## src/rtl/data_memory_arbiter_pkg.sv

```systemverilog
// Shared constants for the data-memory path.
//   WORD_W    : memory word width
//   BE_W      : byte enables per word
//   PORT_CORE : requester index of the core load/store unit
//   PORT_DMA  : requester index of the matmul tile DMA
package mem_pkg;
  localparam int WORD_W    = 32;
  localparam int BE_W      = 4;
  localparam int NUM_PORTS = 2;
  localparam int PORT_CORE = 0;
  localparam int PORT_DMA  = 1;
endpackage

```

## src/rtl/data_memory_arbiter_if.sv

```systemverilog
// Bundle of the two requester ports and the memory-side port.
//   slave  : arbiter view (requests in, grants/read data/memory controls out)
//   master : requester + memory view (the opposite directions)
interface data_memory_arbiter_if
  import mem_pkg::*;
#(
  parameter int ADDR_W = 32
);
  logic              p0_req,     p1_req;
  logic              p0_we,      p1_we;
  logic [ADDR_W-1:0] p0_addr,    p1_addr;
  logic [WORD_W-1:0] p0_wdata,   p1_wdata;
  logic [BE_W-1:0]   p0_byte_en, p1_byte_en;
  logic              p0_gnt,     p1_gnt;
  logic              p0_rvalid,  p1_rvalid;
  logic [WORD_W-1:0] p0_rdata,   p1_rdata;
  logic              mem_we;
  logic [ADDR_W-1:0] mem_addr;
  logic [WORD_W-1:0] mem_wdata;
  logic [BE_W-1:0]   mem_byte_en;
  logic [WORD_W-1:0] mem_rdata;

  modport slave (
    input  p0_req, p1_req, p0_we, p1_we, p0_addr, p1_addr,
           p0_wdata, p1_wdata, p0_byte_en, p1_byte_en, mem_rdata,
    output p0_gnt, p1_gnt, p0_rvalid, p1_rvalid, p0_rdata, p1_rdata,
           mem_we, mem_addr, mem_wdata, mem_byte_en
  );

  modport master (
    output p0_req, p1_req, p0_we, p1_we, p0_addr, p1_addr,
           p0_wdata, p1_wdata, p0_byte_en, p1_byte_en, mem_rdata,
    input  p0_gnt, p1_gnt, p0_rvalid, p1_rvalid, p0_rdata, p1_rdata,
           mem_we, mem_addr, mem_wdata, mem_byte_en
  );
endinterface

```

## src/rtl/data_memory_arbiter_rr_burst_arbiter.sv

```systemverilog
// Two-port sticky round-robin arbiter with a burst limit.
//   clk, reset : clock, synchronous active-low reset
//   req[1:0]   : per-port request
//   gnt[1:0]   : combinational one-hot grant (zero when idle)
// State: owner (last granted port), burst_cnt (grants in the current run).
module rr_burst_arbiter #(
  parameter int MAX_BURST = 4
) (
  input  logic       clk,
  input  logic       reset,
  input  logic [1:0] req,
  output logic [1:0] gnt
);
  localparam int               CNT_W   = $clog2(MAX_BURST + 1);
  localparam logic [CNT_W-1:0] CNT_MAX = CNT_W'(MAX_BURST);

  logic             owner,     owner_nxt;
  logic [CNT_W-1:0] burst_cnt, burst_cnt_nxt;
  logic             win;

  always_comb begin
    gnt           = '0;
    win           = owner;
    owner_nxt     = owner;
    burst_cnt_nxt = burst_cnt;
    case (req)
      2'b01:   win = 1'b0;
      2'b10:   win = 1'b1;
      // Owner keeps the memory only while a run is in progress and under the
      // limit; a fresh tie (no run) goes to the other port, which is why
      // resetting owner to 1 hands port 0 the first tie.
      2'b11:   win = (burst_cnt != '0 && burst_cnt < CNT_MAX) ? owner : ~owner;
      default: win = owner;
    endcase
    if (|req) begin
      gnt[win] = 1'b1;
      if (win == owner && &req) begin
        burst_cnt_nxt = (burst_cnt == CNT_MAX) ? burst_cnt : burst_cnt + CNT_W'(1);
      end else begin
        burst_cnt_nxt = CNT_W'(1);
        owner_nxt     = win;
      end
    end else begin
      burst_cnt_nxt = '0;
    end
  end

  always_ff @(posedge clk) begin
    if (!reset) begin
      owner     <= 1'b1;
      burst_cnt <= '0;
    end else begin
      owner     <= owner_nxt;
      burst_cnt <= burst_cnt_nxt;
    end
  end
endmodule

```

## src/rtl/data_memory_arbiter.sv

```systemverilog
// Shares the single-ported data memory between the core LSU (port 0) and
// the matmul tile DMA (port 1). One access per cycle, grant in the same
// cycle, load data registered and returned one cycle after the grant.
//   clk, reset : clock, synchronous active-low reset
//   bus        : requester ports p0_*/p1_* and memory port mem_*
module data_memory_arbiter
  import mem_pkg::*;
#(
  parameter int MAX_BURST = 4,
  parameter int ADDR_W    = 32
) (
  input  logic                  clk,
  input  logic                  reset,
  data_memory_arbiter_if.slave  bus
);
  logic [NUM_PORTS-1:0]             req, gnt, we, ld;
  logic [NUM_PORTS-1:0]             rvalid_q;
  logic [NUM_PORTS-1:0][WORD_W-1:0] rdata_q;
  logic [ADDR_W-1:0]                addr_sel;

  assign req = {bus.p1_req, bus.p0_req};
  assign we  = {bus.p1_we,  bus.p0_we};
  assign ld  = gnt & ~we;

  rr_burst_arbiter #(.MAX_BURST(MAX_BURST)) u_arb (
    .clk   (clk),
    .reset (reset),
    .req   (req),
    .gnt   (gnt)
  );

  assign bus.p0_gnt = gnt[PORT_CORE];
  assign bus.p1_gnt = gnt[PORT_DMA];

  // Port 0 is the default path when nothing is granted.
  assign addr_sel        = gnt[PORT_DMA] ? bus.p1_addr    : bus.p0_addr;
  assign bus.mem_addr    = addr_sel;
  assign bus.mem_wdata   = gnt[PORT_DMA] ? bus.p1_wdata   : bus.p0_wdata;
  assign bus.mem_byte_en = gnt[PORT_DMA] ? bus.p1_byte_en : bus.p0_byte_en;
  // Grants stay combinational during reset, so the store strobe is gated
  // to keep a reset cycle from corrupting memory.
  assign bus.mem_we      = reset & |(gnt & we);

  always_ff @(posedge clk) begin
    if (!reset) begin
      rvalid_q <= '0;
      rdata_q  <= '0;
    end else begin
      for (int i = 0; i < NUM_PORTS; i++) begin
        rvalid_q[i] <= ld[i];
        if (ld[i]) rdata_q[i] <= bus.mem_rdata;
      end
    end
  end

  assign bus.p0_rvalid = rvalid_q[PORT_CORE];
  assign bus.p1_rvalid = rvalid_q[PORT_DMA];
  assign bus.p0_rdata  = rdata_q[PORT_CORE];
  assign bus.p1_rdata  = rdata_q[PORT_DMA];
endmodule

```

## src/flat_wrapper.sv

```systemverilog
// flat-port wrapper written by rule: the top's interface ports become plain ports
module data_memory_arbiter_flat import mem_pkg::*;
#(
  parameter int MAX_BURST = 4,
  parameter int ADDR_W    = 32
)
  (clk, reset, bus_p0_req, bus_p1_req, bus_p0_we, bus_p1_we, bus_p0_addr, bus_p1_addr, bus_p0_wdata, bus_p1_wdata, bus_p0_byte_en, bus_p1_byte_en, bus_mem_rdata, bus_p0_gnt, bus_p1_gnt, bus_p0_rvalid, bus_p1_rvalid, bus_p0_rdata, bus_p1_rdata, bus_mem_we, bus_mem_addr, bus_mem_wdata, bus_mem_byte_en);
  data_memory_arbiter_if #(.ADDR_W(ADDR_W)) bus_i ();
  input  logic clk;
  input  logic reset;
  input wire logic [$bits(bus_i.p0_req)-1:0] bus_p0_req;
  input wire logic [$bits(bus_i.p1_req)-1:0] bus_p1_req;
  input wire logic [$bits(bus_i.p0_we)-1:0] bus_p0_we;
  input wire logic [$bits(bus_i.p1_we)-1:0] bus_p1_we;
  input wire logic [$bits(bus_i.p0_addr)-1:0] bus_p0_addr;
  input wire logic [$bits(bus_i.p1_addr)-1:0] bus_p1_addr;
  input wire logic [$bits(bus_i.p0_wdata)-1:0] bus_p0_wdata;
  input wire logic [$bits(bus_i.p1_wdata)-1:0] bus_p1_wdata;
  input wire logic [$bits(bus_i.p0_byte_en)-1:0] bus_p0_byte_en;
  input wire logic [$bits(bus_i.p1_byte_en)-1:0] bus_p1_byte_en;
  input wire logic [$bits(bus_i.mem_rdata)-1:0] bus_mem_rdata;
  output wire logic [$bits(bus_i.p0_gnt)-1:0] bus_p0_gnt;
  output wire logic [$bits(bus_i.p1_gnt)-1:0] bus_p1_gnt;
  output wire logic [$bits(bus_i.p0_rvalid)-1:0] bus_p0_rvalid;
  output wire logic [$bits(bus_i.p1_rvalid)-1:0] bus_p1_rvalid;
  output wire logic [$bits(bus_i.p0_rdata)-1:0] bus_p0_rdata;
  output wire logic [$bits(bus_i.p1_rdata)-1:0] bus_p1_rdata;
  output wire logic [$bits(bus_i.mem_we)-1:0] bus_mem_we;
  output wire logic [$bits(bus_i.mem_addr)-1:0] bus_mem_addr;
  output wire logic [$bits(bus_i.mem_wdata)-1:0] bus_mem_wdata;
  output wire logic [$bits(bus_i.mem_byte_en)-1:0] bus_mem_byte_en;
  assign bus_i.p0_req = bus_p0_req;
  assign bus_i.p1_req = bus_p1_req;
  assign bus_i.p0_we = bus_p0_we;
  assign bus_i.p1_we = bus_p1_we;
  assign bus_i.p0_addr = bus_p0_addr;
  assign bus_i.p1_addr = bus_p1_addr;
  assign bus_i.p0_wdata = bus_p0_wdata;
  assign bus_i.p1_wdata = bus_p1_wdata;
  assign bus_i.p0_byte_en = bus_p0_byte_en;
  assign bus_i.p1_byte_en = bus_p1_byte_en;
  assign bus_i.mem_rdata = bus_mem_rdata;
  assign bus_p0_gnt = bus_i.p0_gnt;
  assign bus_p1_gnt = bus_i.p1_gnt;
  assign bus_p0_rvalid = bus_i.p0_rvalid;
  assign bus_p1_rvalid = bus_i.p1_rvalid;
  assign bus_p0_rdata = bus_i.p0_rdata;
  assign bus_p1_rdata = bus_i.p1_rdata;
  assign bus_mem_we = bus_i.mem_we;
  assign bus_mem_addr = bus_i.mem_addr;
  assign bus_mem_wdata = bus_i.mem_wdata;
  assign bus_mem_byte_en = bus_i.mem_byte_en;
  data_memory_arbiter #(.MAX_BURST(MAX_BURST), .ADDR_W(ADDR_W)) u_core (.clk(clk), .reset(reset), .bus(bus_i));
endmodule
```

## config.mk

```make
export PLATFORM = asap7
export DESIGN_NAME = data_memory_arbiter_flat
export DESIGN_NICKNAME = d
export VERILOG_FILES = /design/src/rtl/data_memory_arbiter_pkg.sv /design/src/rtl/data_memory_arbiter_if.sv /design/src/rtl/data_memory_arbiter_rr_burst_arbiter.sv /design/src/rtl/data_memory_arbiter.sv /design/src/flat_wrapper.sv
export SDC_FILE = /design/constraint.sdc
export NUM_CORES = 1
export LEC_CHECK = 0
export BUFFER_PORTS_ARGS = -buffer_cell BUFx4_ASAP7_75t_R
export CAP_MARGIN = 10
export CELL_PAD_IN_SITES_DETAIL_PLACEMENT = 0
export CELL_PAD_IN_SITES_GLOBAL_PLACEMENT = 1
export CORE_UTILIZATION = 32
export CORNER = BC
export CTS_BUF_LIST = BUFx8_ASAP7_75t_R
export DETAILED_ROUTE_END_ITERATION = 8
export GPL_ROUTABILITY_DRIVEN = 0
export GPL_TIMING_DRIVEN = 0
export PLACE_DENSITY_LB_ADDON = 0.1
export SYNTH_ARGS = -nofsm -noshare
export SYNTH_HDL_FRONTEND = slang
export SYNTH_SLANG_ARGS = --single-unit
```

## constraint.sdc

```tcl
# times in ps, capacitances in fF
create_clock -name clk -period 220 [get_ports clk]
set_input_delay 33 -clock clk [delete_from_list [all_inputs] [get_ports clk]]
set_output_delay 33 -clock clk [all_outputs]
set_load 0.5 [all_outputs]
```

## asap7_excerpts/config.mk

```make
# From asap7/config.mk (excerpt)
# The design's config.mk overrides what is set with ?=.
export DONT_USE_CELLS          = *x1p*_ASAP7* *xp*_ASAP7*
export DONT_USE_CELLS          += SDF* ICG*
export MIN_ROUTING_LAYER       ?= M2
export MIN_CLK_ROUTING_LAYER   ?= M4
export MAX_ROUTING_LAYER       ?= M7
```

## asap7_excerpts/tech.lef

```lef
# From asap7/lef/asap7_tech_1x_201209.lef (excerpt)
LAYER M2
  TYPE ROUTING ;
  DIRECTION HORIZONTAL ;
  WIDTH 0.018 ;
  PITCH 0.045 0.036 ;
END M2
LAYER M3
  TYPE ROUTING ;
  DIRECTION VERTICAL ;
  PITCH 0.036 ;
  WIDTH 0.018 ;
END M3
LAYER M4
  TYPE ROUTING ;
  DIRECTION HORIZONTAL ;
  PITCH 0.048 ;
  WIDTH 0.024 ;
END M4
LAYER M5
  TYPE ROUTING ;
  DIRECTION VERTICAL ;
  PITCH 0.048 ;
  WIDTH 0.024 ;
END M5
LAYER M6
  TYPE ROUTING ;
  DIRECTION HORIZONTAL ;
  PITCH 0.064 ;
  WIDTH 0.032 ;
END M6
LAYER M7
  TYPE ROUTING ;
  DIRECTION VERTICAL ;
  PITCH 0.064 ;
  WIDTH 0.032 ;
  TYPE ROUTING ;
  DIRECTION VERTICAL ;
END M7
# From asap7/lef/asap7sc7p5t_28_R_1x_220121a.lef (excerpt)
SITE asap7sc7p5t
  CLASS CORE ;
  SIZE 0.054 BY 0.270 ;
END asap7sc7p5t
```

## asap7_excerpts/setRC.tcl

```tcl
# From asap7/setRC.tcl (excerpt)
# Resistance in kohm and capacitance in fF, per um of wire. Final timing uses extracted values instead.
set_layer_rc -layer M2 -resistance 4.62311E-02 -capacitance 1.84542E-01
set_layer_rc -layer M3 -resistance 3.63251E-02 -capacitance 1.53955E-01
set_layer_rc -layer M4 -resistance 2.03083E-02 -capacitance 1.89434E-01
set_layer_rc -layer M5 -resistance 1.93005E-02 -capacitance 1.71593E-01
set_layer_rc -layer M6 -resistance 1.18619E-02 -capacitance 1.76146E-01
set_layer_rc -layer M7 -resistance 1.25311E-02 -capacitance 1.47030E-01
set_wire_rc -signal -resistance 3.23151E-02 -capacitance 1.73323E-01
set_wire_rc -clock -resistance 5.13971E-02 -capacitance 1.44549E-01
```

## asap7_excerpts/cells.lib

```liberty
/* Parts of the Liberty data used for synthesis and timing (excerpt, values as in the source).
   Cells: for some kinds of gate, the type with the most total area after synthesis (run 1). It also
   covers part of the worst setup path after synthesis (run 1). Delay tables are given for some arcs
   of that path. Units and nominal conditions, the same in each file, are given once. Other cells,
   attributes and tables are omitted. */
/* asap7/lib/NLDM/asap7sc7p5t_AO_RVT_FF_nldm_211120.lib.gz */
library (asap7sc7p5t_AO_RVT_FF_nldm_211120) {
  delay_model : table_lookup;
  capacitive_load_unit (1,ff);
  leakage_power_unit : "1pW";
  time_unit : "1ps";
  voltage_unit : "1V";
  nom_temperature : 0;
  nom_voltage : 0.77;
  operating_conditions (PVT_0P77V_0C) {
    process : 1;
    temperature : 0;
    voltage : 0.77;
  }
  lu_table_template (delay_template_7x7_x1) {
    variable_1 : input_net_transition;
    variable_2 : total_output_net_capacitance;
  }
  cell (AO211x2_ASAP7_75t_R) {
    area : 0.23328;
    pin (Y) {
      direction : output;
      function : "(A1 * A2) + (B) + (C)";
      max_capacitance : 92.16;
      timing () {
        related_pin : "A2";
        timing_sense : positive_unate;
        timing_type : combinational;
        cell_rise (delay_template_7x7_x1) {
          index_1 ("5, 10, 20, 40, 80, 160, 320");
          index_2 ("1.44, 2.88, 5.76, 11.52, 23.04, 46.08, 92.16");
          values ( \
            "20.2648, 22.9895, 27.558, 35.7007, 51.1727, 81.6905, 142.53", \
            "21.2066, 23.9385, 28.5103, 36.6463, 52.1224, 82.6461, 143.479", \
            "23.1081, 25.8262, 30.3513, 38.5315, 53.9858, 84.5098, 145.294", \
            "26.383, 29.1402, 33.7711, 41.9477, 57.4455, 87.985, 148.816", \
            "31.771, 34.6347, 39.2787, 47.4795, 63.0521, 93.5981, 154.516", \
            "39.5557, 42.5225, 47.294, 55.5888, 71.1523, 101.753, 162.762", \
            "50.9238, 54.1365, 59.2373, 67.6369, 83.3518, 113.989, 174.981" \
          );
        }
      }
    }
    pin (A1) {
      direction : input;
      capacitance : 0.99904;
      rise_capacitance : 0.983469;
      fall_capacitance : 0.99904;
    }
    pin (A2) {
      direction : input;
      capacitance : 0.946684;
      rise_capacitance : 0.937693;
      fall_capacitance : 0.946684;
    }
    pin (B) {
      direction : input;
      capacitance : 0.903784;
      rise_capacitance : 0.888468;
      fall_capacitance : 0.903784;
    }
    pin (C) {
      direction : input;
      capacitance : 0.944065;
      rise_capacitance : 0.944065;
      fall_capacitance : 0.942056;
    }
  }
  cell (AO21x1_ASAP7_75t_R) {
    area : 0.08748;
    leakage_power () {
      value : 82.0151;
    }
    pin (Y) {
      direction : output;
      function : "(A1 * A2) + (B)";
      max_capacitance : 46.08;
    }
    pin (A1) {
      direction : input;
      capacitance : 0.620008;
      rise_capacitance : 0.620008;
      fall_capacitance : 0.611597;
    }
    pin (A2) {
      direction : input;
      capacitance : 0.634173;
      rise_capacitance : 0.634173;
      fall_capacitance : 0.634001;
    }
    pin (B) {
      direction : input;
      capacitance : 0.634463;
      rise_capacitance : 0.626818;
      fall_capacitance : 0.634463;
    }
  }
}
/* asap7/lib/NLDM/asap7sc7p5t_INVBUF_RVT_FF_nldm_220122.lib.gz */
library (asap7sc7p5t_INVBUF_RVT_FF_nldm_211120) {
  lu_table_template (delay_template_7x7_x1) {
    variable_1 : input_net_transition;
    variable_2 : total_output_net_capacitance;
  }
  cell (BUFx3_ASAP7_75t_R) {
    area : 0.08748;
    pin (Y) {
      direction : output;
      function : "A";
      max_capacitance : 92.16;
      timing () {
        related_pin : "A";
        timing_sense : positive_unate;
        timing_type : combinational;
        cell_rise (delay_template_7x7_x1) {
          index_1 ("5, 10, 20, 40, 80, 160, 320");
          index_2 ("1.44, 2.88, 5.76, 11.52, 23.04, 46.08, 92.16");
          values ( \
            "11.5991, 13.2707, 16.1685, 21.4832, 31.7658, 52.1587, 92.8633", \
            "13.1278, 14.7776, 17.6644, 22.9715, 33.2555, 53.6453, 94.3518", \
            "15.8255, 17.495, 20.3944, 25.6585, 35.9459, 56.3511, 97.0527", \
            "19.397, 21.1285, 24.0605, 29.4169, 39.6587, 60.0748, 100.767", \
            "24.01, 25.8579, 28.8689, 34.2457, 44.549, 64.9698, 105.804", \
            "29.7434, 31.8028, 35.0564, 40.4207, 50.6544, 71.1613, 111.883", \
            "36.184, 38.5544, 42.1955, 48.0169, 58.3653, 78.6883, 119.356" \
          );
        }
      }
    }
    pin (A) {
      direction : input;
      capacitance : 0.693513;
      rise_capacitance : 0.693366;
      fall_capacitance : 0.693513;
    }
  }
}
/* asap7/lib/NLDM/asap7sc7p5t_OA_RVT_FF_nldm_211120.lib.gz */
library (asap7sc7p5t_OA_RVT_FF_nldm_211120) {
  cell (OA211x2_ASAP7_75t_R) {
    area : 0.11664;
    leakage_power () {
      value : 109.87;
    }
    pin (Y) {
      direction : output;
      function : "(A1 * B * C) + (A2 * B * C)";
      max_capacitance : 92.16;
    }
    pin (A1) {
      direction : input;
      capacitance : 0.541166;
      rise_capacitance : 0.536639;
      fall_capacitance : 0.541166;
    }
    pin (A2) {
      direction : input;
      capacitance : 0.570419;
      rise_capacitance : 0.570067;
      fall_capacitance : 0.570419;
    }
    pin (B) {
      direction : input;
      capacitance : 0.437017;
      rise_capacitance : 0.437017;
      fall_capacitance : 0.430291;
    }
    pin (C) {
      direction : input;
      capacitance : 0.447261;
      rise_capacitance : 0.447261;
      fall_capacitance : 0.439142;
    }
  }
}
/* asap7/lib/NLDM/asap7sc7p5t_SIMPLE_RVT_FF_nldm_211120.lib.gz */
library (asap7sc7p5t_SIMPLE_RVT_FF_nldm_250407) {
  cell (AND4x1_ASAP7_75t_R) {
    area : 0.10206;
    cell_leakage_power : 60.849;
    leakage_power () {
      value : 60.849;
    }
    pin (Y) {
      direction : output;
      function : "(A * B * C * D)";
      max_capacitance : 46.08;
    }
    pin (A) {
      direction : input;
      capacitance : 0.65759;
      rise_capacitance : 0.656388;
      fall_capacitance : 0.65759;
    }
    pin (B) {
      direction : input;
      capacitance : 0.613859;
      rise_capacitance : 0.613859;
      fall_capacitance : 0.603316;
    }
    pin (C) {
      direction : input;
      capacitance : 0.612111;
      rise_capacitance : 0.612111;
      fall_capacitance : 0.600632;
    }
    pin (D) {
      direction : input;
      capacitance : 0.630056;
      rise_capacitance : 0.630056;
      fall_capacitance : 0.617848;
    }
  }
  cell (OR4x1_ASAP7_75t_R) {
    area : 0.10206;
    cell_leakage_power : 68.2901;
    leakage_power () {
      value : 68.2901;
    }
    pin (Y) {
      direction : output;
      function : "(A) + (B) + (C) + (D)";
      max_capacitance : 46.08;
    }
    pin (A) {
      direction : input;
      capacitance : 0.65693;
      rise_capacitance : 0.65693;
      fall_capacitance : 0.65538;
    }
    pin (B) {
      direction : input;
      capacitance : 0.613645;
      rise_capacitance : 0.602144;
      fall_capacitance : 0.613645;
    }
    pin (C) {
      direction : input;
      capacitance : 0.612334;
      rise_capacitance : 0.599666;
      fall_capacitance : 0.612334;
    }
    pin (D) {
      direction : input;
      capacitance : 0.630443;
      rise_capacitance : 0.61667;
      fall_capacitance : 0.630443;
    }
  }
}
/* asap7/lib/NLDM/asap7sc7p5t_SEQ_RVT_FF_nldm_220123.lib */
library (asap7sc7p5t_SEQ_RVT_FF_nldm_220123) {
  lu_table_template (delay_template_7x7) {
    variable_1 : input_net_transition;
    variable_2 : total_output_net_capacitance;
  }
  cell (DFFHQNx1_ASAP7_75t_R) {
    area : 0.2916;
    leakage_power () {
      value : 150.698;
    }
    pin (QN) {
      direction : output;
      function : "IQN";
      max_capacitance : 46.08;
      timing () {
        related_pin : "CLK";
        timing_sense : non_unate;
        timing_type : rising_edge;
        cell_fall (delay_template_7x7) {
          index_1 ("5, 10, 20, 40, 80, 160, 320");
          index_2 ("0.72, 1.44, 2.88, 5.76, 11.52, 23.04, 46.08");
          values ( \
            "32.221, 35.789, 41.5655, 50.4255, 65.2031, 92.4605, 145.878", \
            "33.746, 37.3171, 43.095, 51.954, 66.7169, 93.9906, 147.409", \
            "36.461, 40.0331, 45.8049, 54.6668, 69.46, 96.7046, 150.123", \
            "40.3932, 43.9543, 49.7248, 58.5865, 73.3693, 100.627, 154.045", \
            "45.564, 49.1282, 54.8955, 63.7651, 78.5317, 105.809, 159.231", \
            "52.3004, 55.8437, 61.6145, 70.4879, 85.2735, 112.537, 165.966", \
            "60.604, 64.1543, 69.9242, 78.7897, 93.5819, 120.861, 174.31" \
          );
        }
      }
    }
    pin (CLK) {
      direction : input;
      capacitance : 0.52201;
      rise_capacitance : 0.517449;
      fall_capacitance : 0.52201;
    }
    pin (D) {
      direction : input;
      capacitance : 0.62135;
      rise_capacitance : 0.62135;
      fall_capacitance : 0.619256;
    }
    ff (IQN,IQNN) {
      clocked_on : "CLK";
      next_state : "!D";
    }
  }
}
```

# --- Yosys cells after proc, flatten, opt, wreduce, memory -nomap -nowiden ---
# Index checks and enable logic that the tools add are counted.
totals:
  register_bits: 70
  inputBits: 174
  out_inout_bits: 137
  wordCells: 42
classes:
  n_addsub: 1
  magnitude_cmp: 3
  n_eq_ne: 6
  muxes: 10
  bitwise: 6
  reduce_logical: 10
op_table:
  columns: ["cell", "count"]
  rows:
  - ["two-way mux 32 bit", 2]
  - ["AND reduction 2 bit", 3]
  - ["AND 2 bit", 2]
  - ["== test 2 bit, second input constant", 2]
  - ["two-way mux 1 bit", 4]
  - ["two-way mux 4 bit", 1]
  - ["OR reduction 2 bit", 2]
  - ["adder 3 x 1 -> 3 bit, second input constant", 1]
  - ["== test 3 bit, second input constant", 1]
  - ["logical AND 1 bit", 3]
  - ["< comparator 3 bit, second input constant", 1]
  - ["one-hot mux 1 bit (3 select lines)", 1]
  - ["AND reduction 3 bit", 1]
  - ["nonzero test 3 bit", 1]
  - ["== test 2 x 1 -> 1 bit, second input constant", 1]
  - ["< comparator 1 x 2 -> 1 bit, second input constant", 1]
  - ["two-way mux 2 bit", 1]
  - ["!= test 2 bit, second input constant", 1]
  - ["inverter 1 bit", 2]
  - ["inverter 2 bit", 1]
  - ["AND 1 bit", 1]
  - ["demux 1 bit (select 1 bit)", 1]
  - ["== test 1 bit", 1]
  - ["greater-or-equal comparator 1 bit, second input constant", 1]

# --- Logic depth before layout (Yosys ltp) ---
# Gate-level depths: netlist (run 1).
logic_depth:
  ltp_word: 12
  mapped_depth: 7
  mapped_depth_nobuf: 4

# --- Cells and area by module ---
# A second synthesis (run 1) with hierarchy kept.
hier_totals:
  cells_unflattened: 474
  hier_area_um2: 54.792
modules_own_cells:
  columns: ["mod", "n_inst", "cells_per_inst", "area_each_um2", "seq_area_each_um2"]
  rows:
  - ["data_memory_arbiter", 1, 447, 51.322, 19.246]
  - ["rr_burst_arbiter", 1, 27, 3.470, 1.166]

# --- Least setup slack after synthesis (run 1) ---
# Ideal clock, no wire load.
synth_timing:
  path_type: "flip-flop to output port"
  from: "register u_core.u_arb.burst_cnt[0]"
  to: "output port bus_mem_we"
  arrival_ps: 175.8
  required_time_ps: 187.0
  path_slack_ps: 11.2
  stages_incl_launch_ff: 7
  path_buffers: 2
  cell_sequence: "DFFHQNx1 > NAND2x1 > AO211x2 > BUFx3 > BUFx3 > AND4x1 > OA21x2"
synth_between:
  elab_chain_cells: 12
  elab_cells_between_ends: 14
  cone_classes: "3 x order compare; 5 x mux; 2 x bitwise; 4 x reduce/logical"
synth_lines:
  columns: ["item", "line", "text"]
  rows:
  - ["from (decl)", "data_memory_arbiter_rr_burst_arbiter.sv:18", "logic [CNT_W-1:0] burst_cnt, burst_cnt_nxt;"]
  - ["from (signal assigned)", "data_memory_arbiter_rr_burst_arbiter.sv:54", "burst_cnt <= burst_cnt_nxt;"]
  - ["< comparator 3 bit / nonzero test 3 bit (equally long branches)", "data_memory_arbiter_rr_burst_arbiter.sv:32", "2'b11: win = (burst_cnt != '0 && burst_cnt < CNT_MAX) ? owner : ~owner;"]
  - ["logical AND 1 bit *", "data_memory_arbiter_rr_burst_arbiter.sv:32", null]
  - ["two-way mux 1 bit *", "data_memory_arbiter_rr_burst_arbiter.sv:32", null]
  - ["one-hot mux 1 bit (3 select lines) *", "data_memory_arbiter_rr_burst_arbiter.sv:26", "case (req)"]
  - ["< comparator 1 x 2 -> 1 bit (not written as such) / greater-or-equal comparator 1 bit (equally long branches)", "data_memory_arbiter_rr_burst_arbiter.sv:36", "gnt[win] = 1'b1;"]
  - ["logical AND 1 bit (not written as such)", "data_memory_arbiter_rr_burst_arbiter.sv:36", null]
  - ["two-way mux 1 bit (not written as such)", "data_memory_arbiter_rr_burst_arbiter.sv:36", null]
  - ["demux 1 bit (select 1 bit) *", "data_memory_arbiter_rr_burst_arbiter.sv:36", null]
  - ["two-way mux 2 bit *", "data_memory_arbiter_rr_burst_arbiter.sv:35", "if (|req) begin"]
  - ["AND 2 bit *", "data_memory_arbiter.sv:42", "assign bus.mem_we = reset & |(gnt & we);"]
  - ["OR reduction 2 bit *", "data_memory_arbiter.sv:42", null]
  - ["AND 1 bit *", "data_memory_arbiter.sv:42", null]
  - ["to (decl)", "flat_wrapper.sv:28", "output wire logic [$bits(bus_i.mem_we)-1:0] bus_mem_we;"]
# Mark *: on every way between the ends. The rest lies on a longest branch, timed or not.

# --- Final worst setup path (run 1) ---
layout_timing:
  from: "register u_core.u_arb.burst_cnt[0]"
  to: "output port bus_mem_addr[8]"
layout_between:
  elab_chain_cells: 10
  elab_cells_between_ends: 12
  cone_classes: "3 x order compare; 6 x mux; 3 x reduce/logical"
layout_lines:
  columns: ["item", "line", "text"]
  rows:
  - ["< comparator 3 bit / nonzero test 3 bit (equally long branches)", "data_memory_arbiter_rr_burst_arbiter.sv:32", null]
  - ["logical AND 1 bit *", "data_memory_arbiter_rr_burst_arbiter.sv:32", null]
  - ["two-way mux 1 bit *", "data_memory_arbiter_rr_burst_arbiter.sv:32", null]
  - ["one-hot mux 1 bit (3 select lines) *", "data_memory_arbiter_rr_burst_arbiter.sv:26", null]
  - ["< comparator 1 x 2 -> 1 bit (not written as such) / greater-or-equal comparator 1 bit (equally long branches)", "data_memory_arbiter_rr_burst_arbiter.sv:36", null]
  - ["logical AND 1 bit (not written as such)", "data_memory_arbiter_rr_burst_arbiter.sv:36", null]
  - ["two-way mux 1 bit (not written as such)", "data_memory_arbiter_rr_burst_arbiter.sv:36", null]
  - ["demux 1 bit (select 1 bit) *", "data_memory_arbiter_rr_burst_arbiter.sv:36", null]
  - ["two-way mux 2 bit *", "data_memory_arbiter_rr_burst_arbiter.sv:35", null]
  - ["two-way mux 32 bit *", "data_memory_arbiter.sv:36", "assign addr_sel = gnt[PORT_DMA] ? bus.p1_addr : bus.p0_addr;"]
  - ["to (decl)", "flat_wrapper.sv:29", "output wire logic [$bits(bus_i.mem_addr)-1:0] bus_mem_addr;"]
# Marks and branches as above.

# --- Cells and area after synthesis (run 1), for the excerpt's cell types ---
synth_cell_usage:
  columns: ["lib_cell", "count", "total_area_um2"]
  rows:
  - ["DFFHQNx1", 70, 20.412]
  - ["OA211x2", 66, 7.698]
  - ["AND4x1", 72, 7.348]
  - ["OR4x1", 63, 6.430]
  - ["AO21x1", 61, 5.336]
  - ["BUFx3", 10, 0.875]
  - ["AO211x2", 1, 0.233]
  - ["types not in the excerpt (22)", 165, 11.402]
  - ["all cells", 508, 59.734]

# --- Worst setup path after synthesis (run 1), arc by arc ---
# Ideal clock, no wire load.
synth_path_start:
  path_type: "flip-flop to output port"
  launch_clk_at_ps: 0.0
synth_arcs:
  columns: ["lib_cell", "pins", "edges", "input_transition_ps", "output_load_fF", "cell_delay_ps", "out_arrival_ps"]
  rows:
  - ["DFFHQNx1", "CLK to QN", "rise to fall", 0.0, 4.37, 44.6, 44.6]
  - ["NAND2x1", "A to Y", "fall to rise", 31.7, 3.48, 24.1, 68.7]
  - ["AO211x2", "A2 to Y", "rise to rise", 30.2, 4.19, 29.6, 98.3]
  - ["BUFx3", "A to Y", "rise to rise", 17.7, 6.20, 20.2, 118.4]
  - ["BUFx3", "A to Y", "rise to rise", 15.7, 6.12, 19.5, 138.0]
  - ["AND4x1", "C to Y", "rise to rise", 15.5, 0.61, 22.3, 160.3]
  - ["OA21x2", "A1 to Y", "rise to rise", 9.8, 0.50, 15.5, 175.8]
synth_capture:
  arrival_ps: 175.8
  required_time_ps: 187.0
  path_slack_ps: 11.2

==> flow_summary.html, run 1 <==
<table>
<tr><th>Metric</th><th>Value</th></tr>
<tr><th colspan="2">Worst setup path</th></tr>
<tr><td>CP Cell Sequence</td><td>AND2x4 &gt; OA211x2 &gt; OR3x2 &gt; BUFx6f &gt; BUFx6f &gt; AO21x1 &gt; BUFx4f</td></tr>
<tr><td>Crit path arrival time</td><td>234 ps</td></tr>
<tr><td>Most repeated library cell on the critical path</td><td>BUFx6f</td></tr>
<tr><td>R2r endpoint</td><td>u_core.bus.p0_rdata[23]</td></tr>
<tr><td>Type of destination of the critical path</td><td>output pin</td></tr>
<tr><td>Max Fanout on Critical Path</td><td>7</td></tr>
<tr><td>Req. time, crit path</td><td>187 ps</td></tr>
<tr><td>Critical path's slowest cell</td><td>DFFHQNx2</td></tr>
<tr><td>CP max stage delay</td><td>49 ps</td></tr>
<tr><td>Sort of element at the start of the critical path</td><td>flip-flop</td></tr>
<tr><td>Setup slack on the worst flop-to-flop path</td><td>3 ps</td></tr>
<tr><td>Worst Path Class, Setup</td><td>flip-flop to output pin</td></tr>
<tr><td>R2R depth</td><td>8</td></tr>
<tr><td>Worst flop-to-flop path startpoint</td><td>u_core.u_arb.burst_cnt[0]</td></tr>
<tr><th colspan="2">Cells and area</th></tr>
<tr><td>Final standard cell area without fillers</td><td>99.7 um2</td></tr>
<tr><td>Net total in the final layout</td><td>1015</td></tr>
<tr><td>Post-synthesis to final-layout area growth</td><td>67.0%</td></tr>
<tr><td>Share of final-layout standard cells stronger than drive strength 1</td><td>0.587</td></tr>
<tr><td>Number of inserted diodes</td><td>0</td></tr>
<tr><th colspan="2">STA</th></tr>
<tr><td>Minimum clock period</td><td>267 ps</td></tr>
<tr><td>Transition time at the pin with the least slew margin</td><td>35.7 ps</td></tr>
<tr><td>Post-route fraction of the period consumed by the critical path</td><td>1.21</td></tr>
<tr><td>Headroom to the max-slew limit</td><td>0.889</td></tr>
<tr><td>Setup repair after global routing missed its margin</td><td>true</td></tr>
<tr><td>Worst Hold Margin</td><td>14.2 ps</td></tr>
<tr><td>Total count of max-transition violations in the final report</td><td>0</td></tr>
<tr><td>Final WS setup</td><td>-46.8 ps</td></tr>
<tr><td>Final setup violation count</td><td>71</td></tr>
<tr><td>Max Clk Rate</td><td>3750 MHz</td></tr>
<tr><td>Number of hold violations in the final report</td><td>0</td></tr>
<tr><td>Clock Skews</td><td>1.64 ps</td></tr>
<tr><th colspan="2">Pwr</th></tr>
<tr><td>Net Sw Power</td><td>0.405 mW</td></tr>
<tr><td>Largest vdd supply drop</td><td>5070 uV</td></tr>
<tr><td>Relative contribution of combinational cells to total power</td><td>0.385</td></tr>
<tr><td>Internal power consumption</td><td>1.11 mW</td></tr>
<tr><td>Leakage power</td><td>69.8 nW</td></tr>
<tr><td>Clk pwr share</td><td>0.260</td></tr>
<tr><td>Reg power frac</td><td>0.355</td></tr>
<tr><td>Power per Cell Area</td><td>15200 nW/um2</td></tr>
<tr><td>Net Sw Frac</td><td>0.268</td></tr>
<tr><th colspan="2">Clocking</th></tr>
<tr><td>Number of hold-repair buffers added at the cts stage</td><td>0</td></tr>
<tr><td>CTS buffer count</td><td>9</td></tr>
<tr><td>Clock Path Buffers</td><td>2</td></tr>
<tr><td>Clock-pin slew of the registers on the worst-case setup and hold paths</td><td>12 ps</td></tr>
<tr><td>Skew-Pair Late Insertion Delay</td><td>40 ps</td></tr>
<tr><td>TritonCTS clock tree</td><td>done</td></tr>
<tr><td>Buffer cell driving the clock tree root</td><td>BUFx8</td></tr>
<tr><td>Number of sinks handled by clock tree synthesis</td><td>70</td></tr>
<tr><td>CTS H-tree depth</td><td>3</td></tr>
<tr><th colspan="2">Floorplan</th></tr>
<tr><td>Width of the die</td><td>15.7 um</td></tr>
<tr><td>Initial core utilization</td><td>0.325</td></tr>
<tr><td>Y dimension of the die</td><td>15.7 um</td></tr>
<tr><td>Row count</td><td>50</td></tr>
<tr><td>Number of top-level pins</td><td>311</td></tr>
<tr><td>Die Footprint</td><td>245 um2</td></tr>
<tr><td>Core area</td><td>184 um2</td></tr>
<tr><th colspan="2">Placement</th></tr>
<tr><td>Cell area after placement</td><td>94.1 um2</td></tr>
<tr><td>Count of input and output buffers</td><td>308</td></tr>
<tr><td>Detailed Place HPWL</td><td>1900 um</td></tr>
<tr><th colspan="2">Outcome</th></tr>
<tr><td>Result of the run</td><td>finished, violations left</td></tr>
<tr><td>Failing checks</td><td>negative setup slack</td></tr>
<tr><th colspan="2">Route</th></tr>
<tr><td>Routed wire length on M4</td><td>287 um</td></tr>
<tr><td>Count of routing violations after the opening detailed-route iteration</td><td>118</td></tr>
<tr><td>Routed WL per cell</td><td>2.50 um</td></tr>
<tr><td>DRT antenna net count</td><td>0</td></tr>
<tr><td>Wire length on M2</td><td>838 um</td></tr>
<tr><td>Via-per-instance ratio</td><td>6.96</td></tr>
<tr><td>Via count</td><td>6580</td></tr>
<tr><td>First drt pass iteration count</td><td>4</td></tr>
<tr><td>Sum of M3 wire segment lengths after detailed routing</td><td>998 um</td></tr>
<tr><td>Drt drc</td><td>0</td></tr>
<tr><td>Routed WL</td><td>2360 um</td></tr>
<tr><th colspan="2">Synthesis</th></tr>
<tr><td>Top flip-flop cell by instance count after synthesis</td><td>DFFHQNx1</td></tr>
<tr><td>Largest cells by area after synthesis</td><td>DFFHQNx1, OA211x2, AND4x1, OR4x1, AO21x1</td></tr>
<tr><td>Post-synthesis instance total</td><td>508</td></tr>
<tr><td>XOR/XNOR Fraction of Synth Area</td><td>0.00268</td></tr>
<tr><td>Library cell occupying the most area in the post-synthesis netlist</td><td>DFFHQNx1</td></tr>
<tr><td>Netlist Area Pre-Place</td><td>59.7 um2</td></tr>
<tr><td>Commonest cells in the synthesized netlist</td><td>INVx1, AND4x1, DFFHQNx1</td></tr>
<tr><td>Synthesized-area fraction occupied by adder cells</td><td>0</td></tr>
<tr><td>Register bit total from synthesis</td><td>70</td></tr>
<tr><td>Yosys warns</td><td>1</td></tr>
<tr><td>Area share of the largest cell type after synthesis</td><td>0.342</td></tr>
<tr><td>Post-synthesis share of cell area spent on and, or, nand and nor gates</td><td>0.266</td></tr>
<tr><td>Async set-reset flop share out of synthesis</td><td>0</td></tr>
<tr><td>Post-synthesis compound-gate area fraction</td><td>0.245</td></tr>
<tr><td>Top-count cell post-synth</td><td>INVx1</td></tr>
<tr><td>Sequential area share after synthesis</td><td>0.342</td></tr>
<tr><td>Largest family of logic cells by synthesized area</td><td>simple AND/OR/NAND/NOR gates</td></tr>
<tr><td>Nets in the synthesized netlist</td><td>682</td></tr>
<tr><td>Average size of a mapped cell</td><td>0.118 um2</td></tr>
<tr><td>Count of unique library cells instantiated by Yosys</td><td>29</td></tr>
<tr><th colspan="2">Global routing</th></tr>
<tr><td>Total congestion overflow</td><td>0</td></tr>
<tr><td>Pin count of the biggest net entering global routing</td><td>18</td></tr>
<tr><td>First-pass GRT wire length</td><td>3490 um</td></tr>
<tr><td>GRT Total Usage</td><td>0.113</td></tr>
<tr><td>Number of global-route vias before repair</td><td>6341</td></tr>
<tr><th colspan="2">Worst hold path</th></tr>
<tr><td>Worst hold path depth</td><td>2</td></tr>
<tr><td>Hold/Removal Path Class</td><td>input pin to flip-flop</td></tr>
<tr><td>Startpoint of the lowest-slack hold path</td><td>bus_p0_req</td></tr>
<tr><td>Endpoint, Worst Hold</td><td>u_core.u_arb.burst_cnt[2]</td></tr>
<tr><th colspan="2">Job</th></tr>
<tr><td>Max capacitance violation total</td><td>0</td></tr>
</table>
==> per-stage QoR <==
step / power (mW) / std cells / worst slack [ps] / util / TNS [ps]
after floorplan: 0.801 / 508 / 11.2 / - / 0
after global placement: 1.10 / 916 / -22.4 / 0.512 / -1011
after detailed placement: 1.10 / 916 / -23.6 / 0.512 / -1094
after CTS: 1.51 / 942 / -45.8 / 0.537 / -3067
after global routing: 1.56 / 946 / -52.0 / 0.543 / -3322
final: 1.51 / 946 / -46.8 / 0.543 / -2909
==> placed cells by master (no fill, tap or decap), types with 3 or more instances in the layout <==
cell,count
BUFx3,26
INVx2,4
OR4x1,63
BUFx6f,23
AND4x2,3
BUFx4,285
AND4x1,70
NAND2x1,3
OA211x2,66
AO21x2,10
DFFHQNx2,3
INVx1,76
AO21x1,61
DFFHQNx1,67
BUFx4f,17
BUFx2,32
BUFx8,9
BUFx12f,4
==> flip-flops by register name, summed over array words and instances, names as in the netlist <==
register                cells
u_core.bus.p0_rdata        32
u_core.bus.p1_rdata        32
u_core.rvalid_q             2
u_core.u_arb.burst_cnt      3
u_core.u_arb.owner          1
==> power groups by stage <==
| stage | Combinational, mW | Clock, mW | Sequential [mW] |
|---|---|---|---|
| 3_5_place_dp | 0.549 | 0 | 0.552 |
| 5_1_grt | 0.605 | 0.412 | 0.538 |
| 4_1_cts | 0.577 | 0.395 | 0.538 |
| 2_1_floorplan | 0.250 | 0 | 0.551 |
| 3_3_place_gp | 0.547 | 0 | 0.552 |
| 6_report | 0.582 | 0.393 | 0.537 |
==> worst max path at each step <==
stage,start,endpoint,slack [ps],cells past startpoint
floorplan,u_core.u_arb.burst_cnt[0],bus_mem_we,11,6
global placement,u_core.u_arb.owner,bus_mem_wdata[21],-22,7
detailed placement,u_core.u_arb.owner,bus_mem_wdata[17],-24,7
CTS,u_core.u_arb.burst_cnt[1],bus_mem_addr[21],-46,6
global route,u_core.u_arb.burst_cnt[0],bus_mem_addr[8],-52,7
finish,u_core.u_arb.burst_cnt[0],bus_mem_addr[8],-47,7
==> worst max-delay path, delay by kind of cell, from the launching register on <==
family | cells | cell delay, ps
AND/OR/NAND/NOR | 2 | 54
AO/OA/AOI/OAI | 2 | 40
flip-flops | 1 | 49
buffers and inverters | 3 | 48
==> layout make-up <==
class / count / area, um2
fill: 1012 / 84.0
buffer: 63 / 6.21
clock buffer: 9 / 1.57
multi-input combinational: 296 / 30.8
inverter: 77 / 3.40
timing repair buffer: 324 / 33.9
clock inverter: 7 / 0.496
sequential: 70 / 20.5
tap: 100 / 2.92
==> logic make-up (layout without fill, tap and decap cells) <==
logic type / count (synthesis) / after routing
buffers and inverters: 142 / 480
and+or+nand+nor: 154 / 154
AOI/OAI and AO/OA: 141 / 141
xor gates and xnor gates: 1 / 1
DFF: 70 / 70
==> per-layer routing <==
metal  vias to the layer above  global-route usage  share of wire
M6                           4                   0              0
M1                        2547                   -              -
M7                           -                   0              0
M2                        3284               0.242           0.35
M4                         222              0.0567           0.12
M3                         517               0.202           0.42
M5                           6              0.0567           0.10
==> timing repair <==
| item | in CTS | in global routing |
|---|---|---|
| setup endpoints to repair | 71 | 97 |
| gates resized for setup | 50 | 31 |
| cloned | 1 | 1 |
| setup buffers | 10 | 4 |
| pin swaps | 24 | 24 |
No activity file was read; power rests on OpenSTA's default activity.
==> run 2, diff against run 1 <==
- CORE_UTILIZATION: 32 -> 31
==> run 2 against run 1 <==
- the run still ends with negative setup slack unresolved
- hold slack worse by 0.075 ps
- combinational power fell by 1%
- cell area down 0.41%
- largest cell class unchanged
==> flow_summary.html, run 2 (synthesized netlist as in run 1, its figures left out) <==
<table>
<tr><th>Metric</th><th>Value</th></tr>
<tr><th colspan="2">Clocking</th></tr>
<tr><td>TritonCTS clock tree</td><td>done</td></tr>
<tr><td>Clock-pin slew of the registers on the worst-case setup and hold paths</td><td>12 ps</td></tr>
<tr><td>Buffer cell driving the clock tree root</td><td>BUFx8</td></tr>
<tr><td>CTS H-tree depth</td><td>3</td></tr>
<tr><td>Skew-Pair Late Insertion Delay</td><td>40 ps</td></tr>
<tr><td>Number of hold-repair buffers added at the cts stage</td><td>0</td></tr>
<tr><td>Clock Path Buffers</td><td>2</td></tr>
<tr><td>CTS buffer count</td><td>9</td></tr>
<tr><td>Number of sinks handled by clock tree synthesis</td><td>70</td></tr>
<tr><th colspan="2">Pwr</th></tr>
<tr><td>Relative contribution of combinational cells to total power</td><td>0.373</td></tr>
<tr><td>Reg power frac</td><td>0.348</td></tr>
<tr><td>Internal power consumption</td><td>1.14 mW</td></tr>
<tr><td>Total power after layout</td><td>1.54 mW</td></tr>
<tr><td>Clk pwr share</td><td>0.279</td></tr>
<tr><td>Net Sw Power</td><td>0.403 mW</td></tr>
<tr><td>Leakage power</td><td>68.7 nW</td></tr>
<tr><td>Net Sw Frac</td><td>0.261</td></tr>
<tr><td>Power per Cell Area</td><td>15500 nW/um2</td></tr>
<tr><td>Largest vdd supply drop</td><td>4440 uV</td></tr>
<tr><th colspan="2">Floorplan</th></tr>
<tr><td>Initial core utilization</td><td>0.314</td></tr>
<tr><td>Die Footprint</td><td>252 um2</td></tr>
<tr><td>Core area</td><td>190 um2</td></tr>
<tr><td>Number of top-level pins</td><td>311</td></tr>
<tr><td>Width of the die</td><td>15.9 um</td></tr>
<tr><td>Y dimension of the die</td><td>15.9 um</td></tr>
<tr><td>Row count</td><td>51</td></tr>
<tr><th colspan="2">STA</th></tr>
<tr><td>Transition time at the pin with the least slew margin</td><td>35.3 ps</td></tr>
<tr><td>Setup repair after global routing missed its margin</td><td>true</td></tr>
<tr><td>Max Clk Rate</td><td>3740 MHz</td></tr>
<tr><td>Clock Skews</td><td>1.82 ps</td></tr>
<tr><td>TNS Setup</td><td>-2950 ps</td></tr>
<tr><td>Number of hold violations in the final report</td><td>0</td></tr>
<tr><td>Minimum clock period</td><td>267 ps</td></tr>
<tr><td>Final WS setup</td><td>-47.2 ps</td></tr>
<tr><td>Post-route fraction of the period consumed by the critical path</td><td>1.21</td></tr>
<tr><td>Headroom to the max-slew limit</td><td>0.890</td></tr>
<tr><td>Worst Hold Margin</td><td>14.1 ps</td></tr>
<tr><td>Final setup violation count</td><td>71</td></tr>
<tr><td>Total count of max-transition violations in the final report</td><td>0</td></tr>
<tr><th colspan="2">Placement</th></tr>
<tr><td>Detailed Place HPWL</td><td>1880 um</td></tr>
<tr><td>Count of input and output buffers</td><td>308</td></tr>
<tr><td>Cell area after placement</td><td>94.1 um2</td></tr>
<tr><td>Pre-CTS WS</td><td>-23.7 ps</td></tr>
<tr><td>Placed cells</td><td>918</td></tr>
<tr><th colspan="2">Global routing</th></tr>
<tr><td>GRT Total Usage</td><td>0.108</td></tr>
<tr><td>First-pass GRT wire length</td><td>3390 um</td></tr>
<tr><td>Total congestion overflow</td><td>0</td></tr>
<tr><td>Pin count of the biggest net entering global routing</td><td>18</td></tr>
<tr><td>Number of global-route vias before repair</td><td>6268</td></tr>
<tr><th colspan="2">Cells and area</th></tr>
<tr><td>Final std cells w/o fill</td><td>946</td></tr>
<tr><td>Final standard cell area without fillers</td><td>99.3 um2</td></tr>
<tr><td>Net total in the final layout</td><td>1013</td></tr>
<tr><td>Number of filler cells placed in the layout</td><td>1049</td></tr>
<tr><td>Share of final-layout standard cells stronger than drive strength 1</td><td>0.586</td></tr>
<tr><td>Most frequent cells in the layout</td><td>BUFx4, INVx1, AND4x1, DFFHQNx1, OA211x2</td></tr>
<tr><td>Most common cell after layout, fill and taps aside</td><td>BUFx4</td></tr>
<tr><td>Post-synthesis to final-layout area growth</td><td>66.3%</td></tr>
<tr><td>Number of inserted diodes</td><td>0</td></tr>
<tr><td>Core occupancy in the finished layout</td><td>0.522</td></tr>
<tr><th colspan="2">Worst setup path</th></tr>
<tr><td>Sort of element at the start of the critical path</td><td>flip-flop</td></tr>
<tr><td>Crit path arrival time</td><td>234 ps</td></tr>
<tr><td>R2R depth</td><td>7</td></tr>
<tr><td>Worst Path Class, Setup</td><td>flip-flop to output pin</td></tr>
<tr><td>Type of destination of the critical path</td><td>output pin</td></tr>
<tr><td>Setup slack on the worst flop-to-flop path</td><td>9 ps</td></tr>
<tr><td>Worst flop-to-flop path startpoint</td><td>u_core.u_arb.owner</td></tr>
<tr><td>Req. time, crit path</td><td>187 ps</td></tr>
<tr><td>Max Fanout on Critical Path</td><td>6</td></tr>
<tr><td>R2r endpoint</td><td>u_core.bus.p0_rdata[14]</td></tr>
<tr><th colspan="2">Route</th></tr>
<tr><td>Routed WL</td><td>2340 um</td></tr>
<tr><td>Drt drc</td><td>0</td></tr>
<tr><td>Via-per-instance ratio</td><td>6.96</td></tr>
<tr><td>Count of routing violations after the opening detailed-route iteration</td><td>112</td></tr>
<tr><td>First drt pass iteration count</td><td>4</td></tr>
<tr><td>Routed WL per cell</td><td>2.47 um</td></tr>
<tr><td>DRT antenna net count</td><td>0</td></tr>
<tr><td>Via count</td><td>6584</td></tr>
<tr><th colspan="2">Job</th></tr>
<tr><td>Max capacitance violation total</td><td>0</td></tr>
<tr><th colspan="2">Worst hold path</th></tr>
<tr><td>Hold/Removal Path Class</td><td>input pin to flip-flop</td></tr>
<tr><td>Endpoint, Worst Hold</td><td>u_core.u_arb.burst_cnt[2]</td></tr>
<tr><td>Worst hold path depth</td><td>2</td></tr>
<tr><td>Startpoint of the lowest-slack hold path</td><td>bus_p0_req</td></tr>
<tr><th colspan="2">Outcome</th></tr>
<tr><td>Result of the run</td><td>finished, violations left</td></tr>
<tr><td>Failing checks</td><td>negative setup slack</td></tr>
</table>
==> run 2: cell count changes in the layout (fill, tap and decap cells not counted), sizes merged <==
cell,before,now
INV,84,82
==> run 2: per-layer routing <==
| layer | GRT usage | up-vias | wire [um] |
|---|---|---|---|
| M1 | - | 2542 | - |
| M2 | 0.233 | 3287 | 826 |
| M3 | 0.201 | 539 | 986 |
| M4 | 0.0480 | 216 | 292 |
| M5 | 0.0500 | 0 | 231 |
| M6 | 0 | 0 | 0 |
| M7 | 0 | - | 0 |
==> run 2: cell type report <==
class	count	area [um2]	share of cell area
buffer	63	5.70	0.0574
clock inverter	5	0.394	0.00396
clock buffer	11	1.92	0.0194
timing repair buffer	322	33.7	0.339
inverter	77	3.40	0.0342
tap	102	2.97	0.0299
sequential	70	20.5	0.206
multi-input combinational	296	30.8	0.310
==> run 2: what timing repair did <==
item | in CTS | in global routing
cloned | 1 | 1
setup buffers | 10 | 2
setup endpoints to repair | 71 | 71
pin swaps | 24 | 16
gates resized for setup | 51 | 13
==> run 2: worst max path at each step <==
stage,startpoint,to,slack [ps],depth (start not counted)
after global routing,u_core.u_arb.burst_cnt[0],bus_mem_addr[8],-54,7
after floorplan,u_core.u_arb.burst_cnt[0],bus_mem_we,11,6
after CTS,u_core.u_arb.burst_cnt[1],bus_mem_addr[8],-47,7
final,u_core.u_arb.burst_cnt[1],bus_mem_addr[8],-47,7
after detailed placement,u_core.u_arb.owner,bus_mem_wdata[16],-24,7
after global placement,u_core.u_arb.burst_cnt[0],bus_mem_wdata[15],-22,7
==> run 2: power by group through the flow <==
stage	Combinational (mW)	Clock, mW	Sequential [mW]
4_1_cts	0.573	0.435	0.538
3_5_place_dp	0.549	0	0.552
6_report	0.576	0.430	0.538
2_1_floorplan	0.250	0	0.551
5_1_grt	0.598	0.449	0.539
3_3_place_gp	0.546	0	0.552
==> run 2: critical path, stage by stage, from the launching register on <==
cell      delay [ps]
DFFHQNx2          49
AND2x4            20
OA211x2           23
OR3x2             32
BUFx6f            20
BUFx6f            15
AO21x1            18
BUFx4f            14
==> run 3, diff against run 2 <==
- CORE_ASPECT_RATIO: not set -> 0.7
- SYNTH_HIERARCHICAL: not set -> 1
- SYNTH_MINIMUM_KEEP_SIZE: not set -> 0
==> run 3 against run 2 <==
- the flow still finishes with violations (negative setup slack)
- cell area fell by 3.4%
- via count fell by 12%
- die area fell by 6.9%
- utilization rose by 3.9 points
- critical path depth rose by 2
- clock power fell by 3%
- final cell count fell by 5.6%
- setup slack got worse by 9.2 ps
- sequential share of layout area rose by 0.69 points
- global-route usage fell by 0.18 points
- largest power group unchanged
- highest routed layer unchanged
- non-clock buffer count fell by 20
==> flow_summary.html, run 3 <==
<table>
<tr><th>Metric</th><th>Value</th></tr>
<tr><th colspan="2">STA</th></tr>
<tr><td>Transition time at the pin with the least slew margin</td><td>33.9 ps</td></tr>
<tr><td>Minimum clock period</td><td>276 ps</td></tr>
<tr><td>Post-route fraction of the period consumed by the critical path</td><td>1.26</td></tr>
<tr><td>Number of hold violations in the final report</td><td>0</td></tr>
<tr><td>Headroom to the max-slew limit</td><td>0.894</td></tr>
<tr><td>Final WS setup</td><td>-56.4 ps</td></tr>
<tr><td>Total count of max-transition violations in the final report</td><td>0</td></tr>
<tr><td>Clock Skews</td><td>1.81 ps</td></tr>
<tr><td>Final setup violation count</td><td>89</td></tr>
<tr><td>Setup repair after global routing missed its margin</td><td>true</td></tr>
<tr><td>TNS Setup</td><td>-3830 ps</td></tr>
<tr><td>Max Clk Rate</td><td>3620 MHz</td></tr>
<tr><th colspan="2">Synthesis</th></tr>
<tr><td>Yosys warns</td><td>34</td></tr>
<tr><td>Post-synthesis instance total</td><td>474</td></tr>
<tr><td>Commonest cells in the synthesized netlist</td><td>INVx1, AND2x2, AO21x1</td></tr>
<tr><td>Sequential area share after synthesis</td><td>0.373</td></tr>
<tr><td>Top-count cell post-synth</td><td>INVx1</td></tr>
<tr><td>Library cell occupying the most area in the post-synthesis netlist</td><td>DFFHQNx1</td></tr>
<tr><td>Netlist Area Pre-Place</td><td>54.8 um2</td></tr>
<tr><td>Async set-reset flop share out of synthesis</td><td>0</td></tr>
<tr><td>Largest cells by area after synthesis</td><td>DFFHQNx1, OA211x2, AND2x2, AO21x1, OR3x1</td></tr>
<tr><td>Register bit total from synthesis</td><td>70</td></tr>
<tr><td>Count of unique library cells instantiated by Yosys</td><td>22</td></tr>
<tr><td>Area share of the largest cell type after synthesis</td><td>0.373</td></tr>
<tr><td>Nets in the synthesized netlist</td><td>648</td></tr>
<tr><td>Top flip-flop cell by instance count after synthesis</td><td>DFFHQNx1</td></tr>
<tr><td>Average size of a mapped cell</td><td>0.116 um2</td></tr>
<tr><th colspan="2">Clocking</th></tr>
<tr><td>Number of hold-repair buffers added at the cts stage</td><td>0</td></tr>
<tr><td>TritonCTS clock tree</td><td>done</td></tr>
<tr><td>CTS H-tree depth</td><td>3</td></tr>
<tr><td>Number of sinks handled by clock tree synthesis</td><td>70</td></tr>
<tr><td>Clock Path Buffers</td><td>2</td></tr>
<tr><td>Buffer cell driving the clock tree root</td><td>BUFx8</td></tr>
<tr><td>Clock-pin slew of the registers on the worst-case setup and hold paths</td><td>10 ps</td></tr>
<tr><td>CTS buffer count</td><td>9</td></tr>
<tr><td>Skew-Pair Late Insertion Delay</td><td>39 ps</td></tr>
<tr><th colspan="2">Worst setup path</th></tr>
<tr><td>Max Fanout on Critical Path</td><td>10</td></tr>
<tr><td>R2R depth</td><td>9</td></tr>
<tr><td>Crit path arrival time</td><td>243 ps</td></tr>
<tr><td>Worst setup path startpoint</td><td>u_core/u_arb/burst_cnt[1]</td></tr>
<tr><td>Worst flop-to-flop path startpoint</td><td>u_core/u_arb/burst_cnt[1]</td></tr>
<tr><td>Worst Path Class, Setup</td><td>flip-flop to output pin</td></tr>
<tr><td>Req. time, crit path</td><td>187 ps</td></tr>
<tr><td>Sort of element at the start of the critical path</td><td>flip-flop</td></tr>
<tr><td>Type of destination of the critical path</td><td>output pin</td></tr>
<tr><th colspan="2">Global routing</th></tr>
<tr><td>Pin count of the biggest net entering global routing</td><td>11</td></tr>
<tr><td>Number of global-route vias before repair</td><td>5541</td></tr>
<tr><td>GRT Total Usage</td><td>0.106</td></tr>
<tr><td>First-pass GRT wire length</td><td>3150 um</td></tr>
<tr><td>Total congestion overflow</td><td>0</td></tr>
<tr><th colspan="2">Pwr</th></tr>
<tr><td>Reg power frac</td><td>0.348</td></tr>
<tr><td>Relative contribution of combinational cells to total power</td><td>0.383</td></tr>
<tr><td>Leakage power</td><td>67.5 nW</td></tr>
<tr><td>Largest vdd supply drop</td><td>6420 uV</td></tr>
<tr><td>Internal power consumption</td><td>1.17 mW</td></tr>
<tr><td>Net Sw Frac</td><td>0.241</td></tr>
<tr><td>Net Sw Power</td><td>0.373 mW</td></tr>
<tr><td>Power per Cell Area</td><td>16100 nW/um2</td></tr>
<tr><td>Clk pwr share</td><td>0.269</td></tr>
<tr><th colspan="2">Outcome</th></tr>
<tr><td>Failing checks</td><td>negative setup slack</td></tr>
<tr><td>Result of the run</td><td>finished, violations left</td></tr>
<tr><th colspan="2">Floorplan</th></tr>
<tr><td>Number of top-level pins</td><td>311</td></tr>
<tr><td>Width of the die</td><td>17.9 um</td></tr>
<tr><td>Initial core utilization</td><td>0.321</td></tr>
<tr><td>Y dimension of the die</td><td>13.1 um</td></tr>
<tr><td>Core area</td><td>171 um2</td></tr>
<tr><td>Die Footprint</td><td>235 um2</td></tr>
<tr><td>Row count</td><td>40</td></tr>
<tr><th colspan="2">Placement</th></tr>
<tr><td>Detailed Place HPWL</td><td>1770 um</td></tr>
<tr><td>Count of input and output buffers</td><td>310</td></tr>
<tr><td>Placed cells</td><td>864</td></tr>
<tr><th colspan="2">Worst hold path</th></tr>
<tr><td>Hold/Removal Path Class</td><td>input pin to flip-flop</td></tr>
<tr><td>Worst hold path depth</td><td>2</td></tr>
<tr><td>Startpoint of the lowest-slack hold path</td><td>reset</td></tr>
<tr><th colspan="2">Route</th></tr>
<tr><td>Count of routing violations after the opening detailed-route iteration</td><td>102</td></tr>
<tr><td>First drt pass iteration count</td><td>3</td></tr>
<tr><td>Routed WL</td><td>2120 um</td></tr>
<tr><td>Via count</td><td>5771</td></tr>
<tr><td>Drt drc</td><td>0</td></tr>
<tr><td>Routed WL per cell</td><td>2.37 um</td></tr>
<tr><td>DRT antenna net count</td><td>0</td></tr>
<tr><td>Via-per-instance ratio</td><td>6.46</td></tr>
<tr><th colspan="2">Cells and area</th></tr>
<tr><td>Final std cells w/o fill</td><td>893</td></tr>
<tr><td>Most common cell after layout, fill and taps aside</td><td>BUFx4</td></tr>
<tr><td>Share of final-layout standard cells stronger than drive strength 1</td><td>0.642</td></tr>
<tr><td>Most frequent cells in the layout</td><td>BUFx4, INVx1, AND2x2, AO21x1, DFFHQNx1</td></tr>
<tr><td>Net total in the final layout</td><td>984</td></tr>
<tr><td>Post-synthesis to final-layout area growth</td><td>75.0%</td></tr>
<tr><td>Number of inserted diodes</td><td>0</td></tr>
<tr><th colspan="2">Job</th></tr>
<tr><td>Max capacitance violation total</td><td>0</td></tr>
</table>
==> run 3: changes by cell type after synthesis, moves of 11 or more <==
cell / before / now
OR4x1: 63 / 2
AO21x1: 61 / 72
BUFx2: 49 / 29
OR3x1: 1 / 62
AND2x2: 3 / 72
AND4x1: 72 / 1
==> run 3: through the flow <==
stage | utilization | setup WS (ps) | cell area [um2] | total power, mW | hold slack, ps
2_1_floorplan | - | 1.17 | 54.8 | 0.786 | 32.5
3_3_place_gp | 0.519 | -30.7 | 88.8 | 1.09 | 51.2
3_5_place_dp | 0.519 | -34.1 | 88.8 | 1.09 | 51.2
4_1_cts | 0.552 | -55.7 | 94.3 | 1.54 | 13.9
5_1_grt | 0.561 | -63.8 | 95.9 | 1.59 | 14.2
6_report | 0.561 | -56.4 | 95.9 | 1.55 | 16.1
==> run 3: final timing paths <==
path                                     to  slack (ps)
setup / recovery           bus_mem_addr[14]         -56
hold / removal    u_core/u_arb/burst_cnt[1]          16
setup reg to reg     u_core/bus.p1_rdata[7]          -8
hold reg to reg     u_core/bus.p0_rdata[29]          52
==> run 3: what timing repair did <==
item | 4_1_cts | 5_1_grt
cloned | 1 | 5
pin swaps | 4 | 5
setup buffers | 7 | 4
resized for setup | 84 | 34
endpoints found under the setup margin | 69 | 99
==> run 3: area by class of cell <==
type | instances | area [um2]
Fill cell | 958 | 75.0
Buffer | 40 | 5.28
Clock inverter | 2 | 0.102
Sequential cell | 70 | 20.4
Clock buffer | 12 | 2.10
Multi-Input combinational cell | 287 | 27.8
Tap cell | 80 | 2.33
Timing Repair Buffer | 325 | 34.4
Inverter | 77 | 3.48
==> run 3: worst max-delay path, cell delays in order, from the launching register on <==
cell	delay (ps)
DFFHQNx1	46
AND2x4	21
OR4x1	27
AND3x4	22
BUFx12f	15
INVx8	7
BUFx12f	15
BUFx12f	16
AO21x1	15
BUFx4f	12
==> run 3: logic make-up after synthesis <==
logic type             after synthesis  share of synthesized area
AO/OA/AOI/OAI                      140                      0.266
buffers and inverters              117                      0.123
flip-flops                          70                      0.373
AND/OR/NAND/NOR                    146                      0.235
XOR/XNOR                             1                    0.00293
==> run 3: metal layers <==
| layer | part of all wire | up-vias | wire length (um) | GRT usage |
|---|---|---|---|---|
| M1 | - | 2261 | - | - |
| M2 | 0.38 | 2825 | 810 | 0.228 |
| M3 | 0.40 | 456 | 841 | 0.179 |
| M4 | 0.11 | 229 | 235 | 0.0557 |
| M5 | 0.11 | 0 | 232 | 0.0662 |
| M6 | 0 | 0 | 0 | 0 |
| M7 | 0 | - | 0 | 0 |
==> run 3: power groups by stage <==
stage	combinational [mW]	clock (mW)	sequential, mW
after detailed placement	0.536	0	0.553
after global placement	0.534	0	0.553
final	0.592	0.417	0.539
after floorplan	0.234	0	0.552
after CTS	0.578	0.419	0.539
after global routing	0.619	0.434	0.540
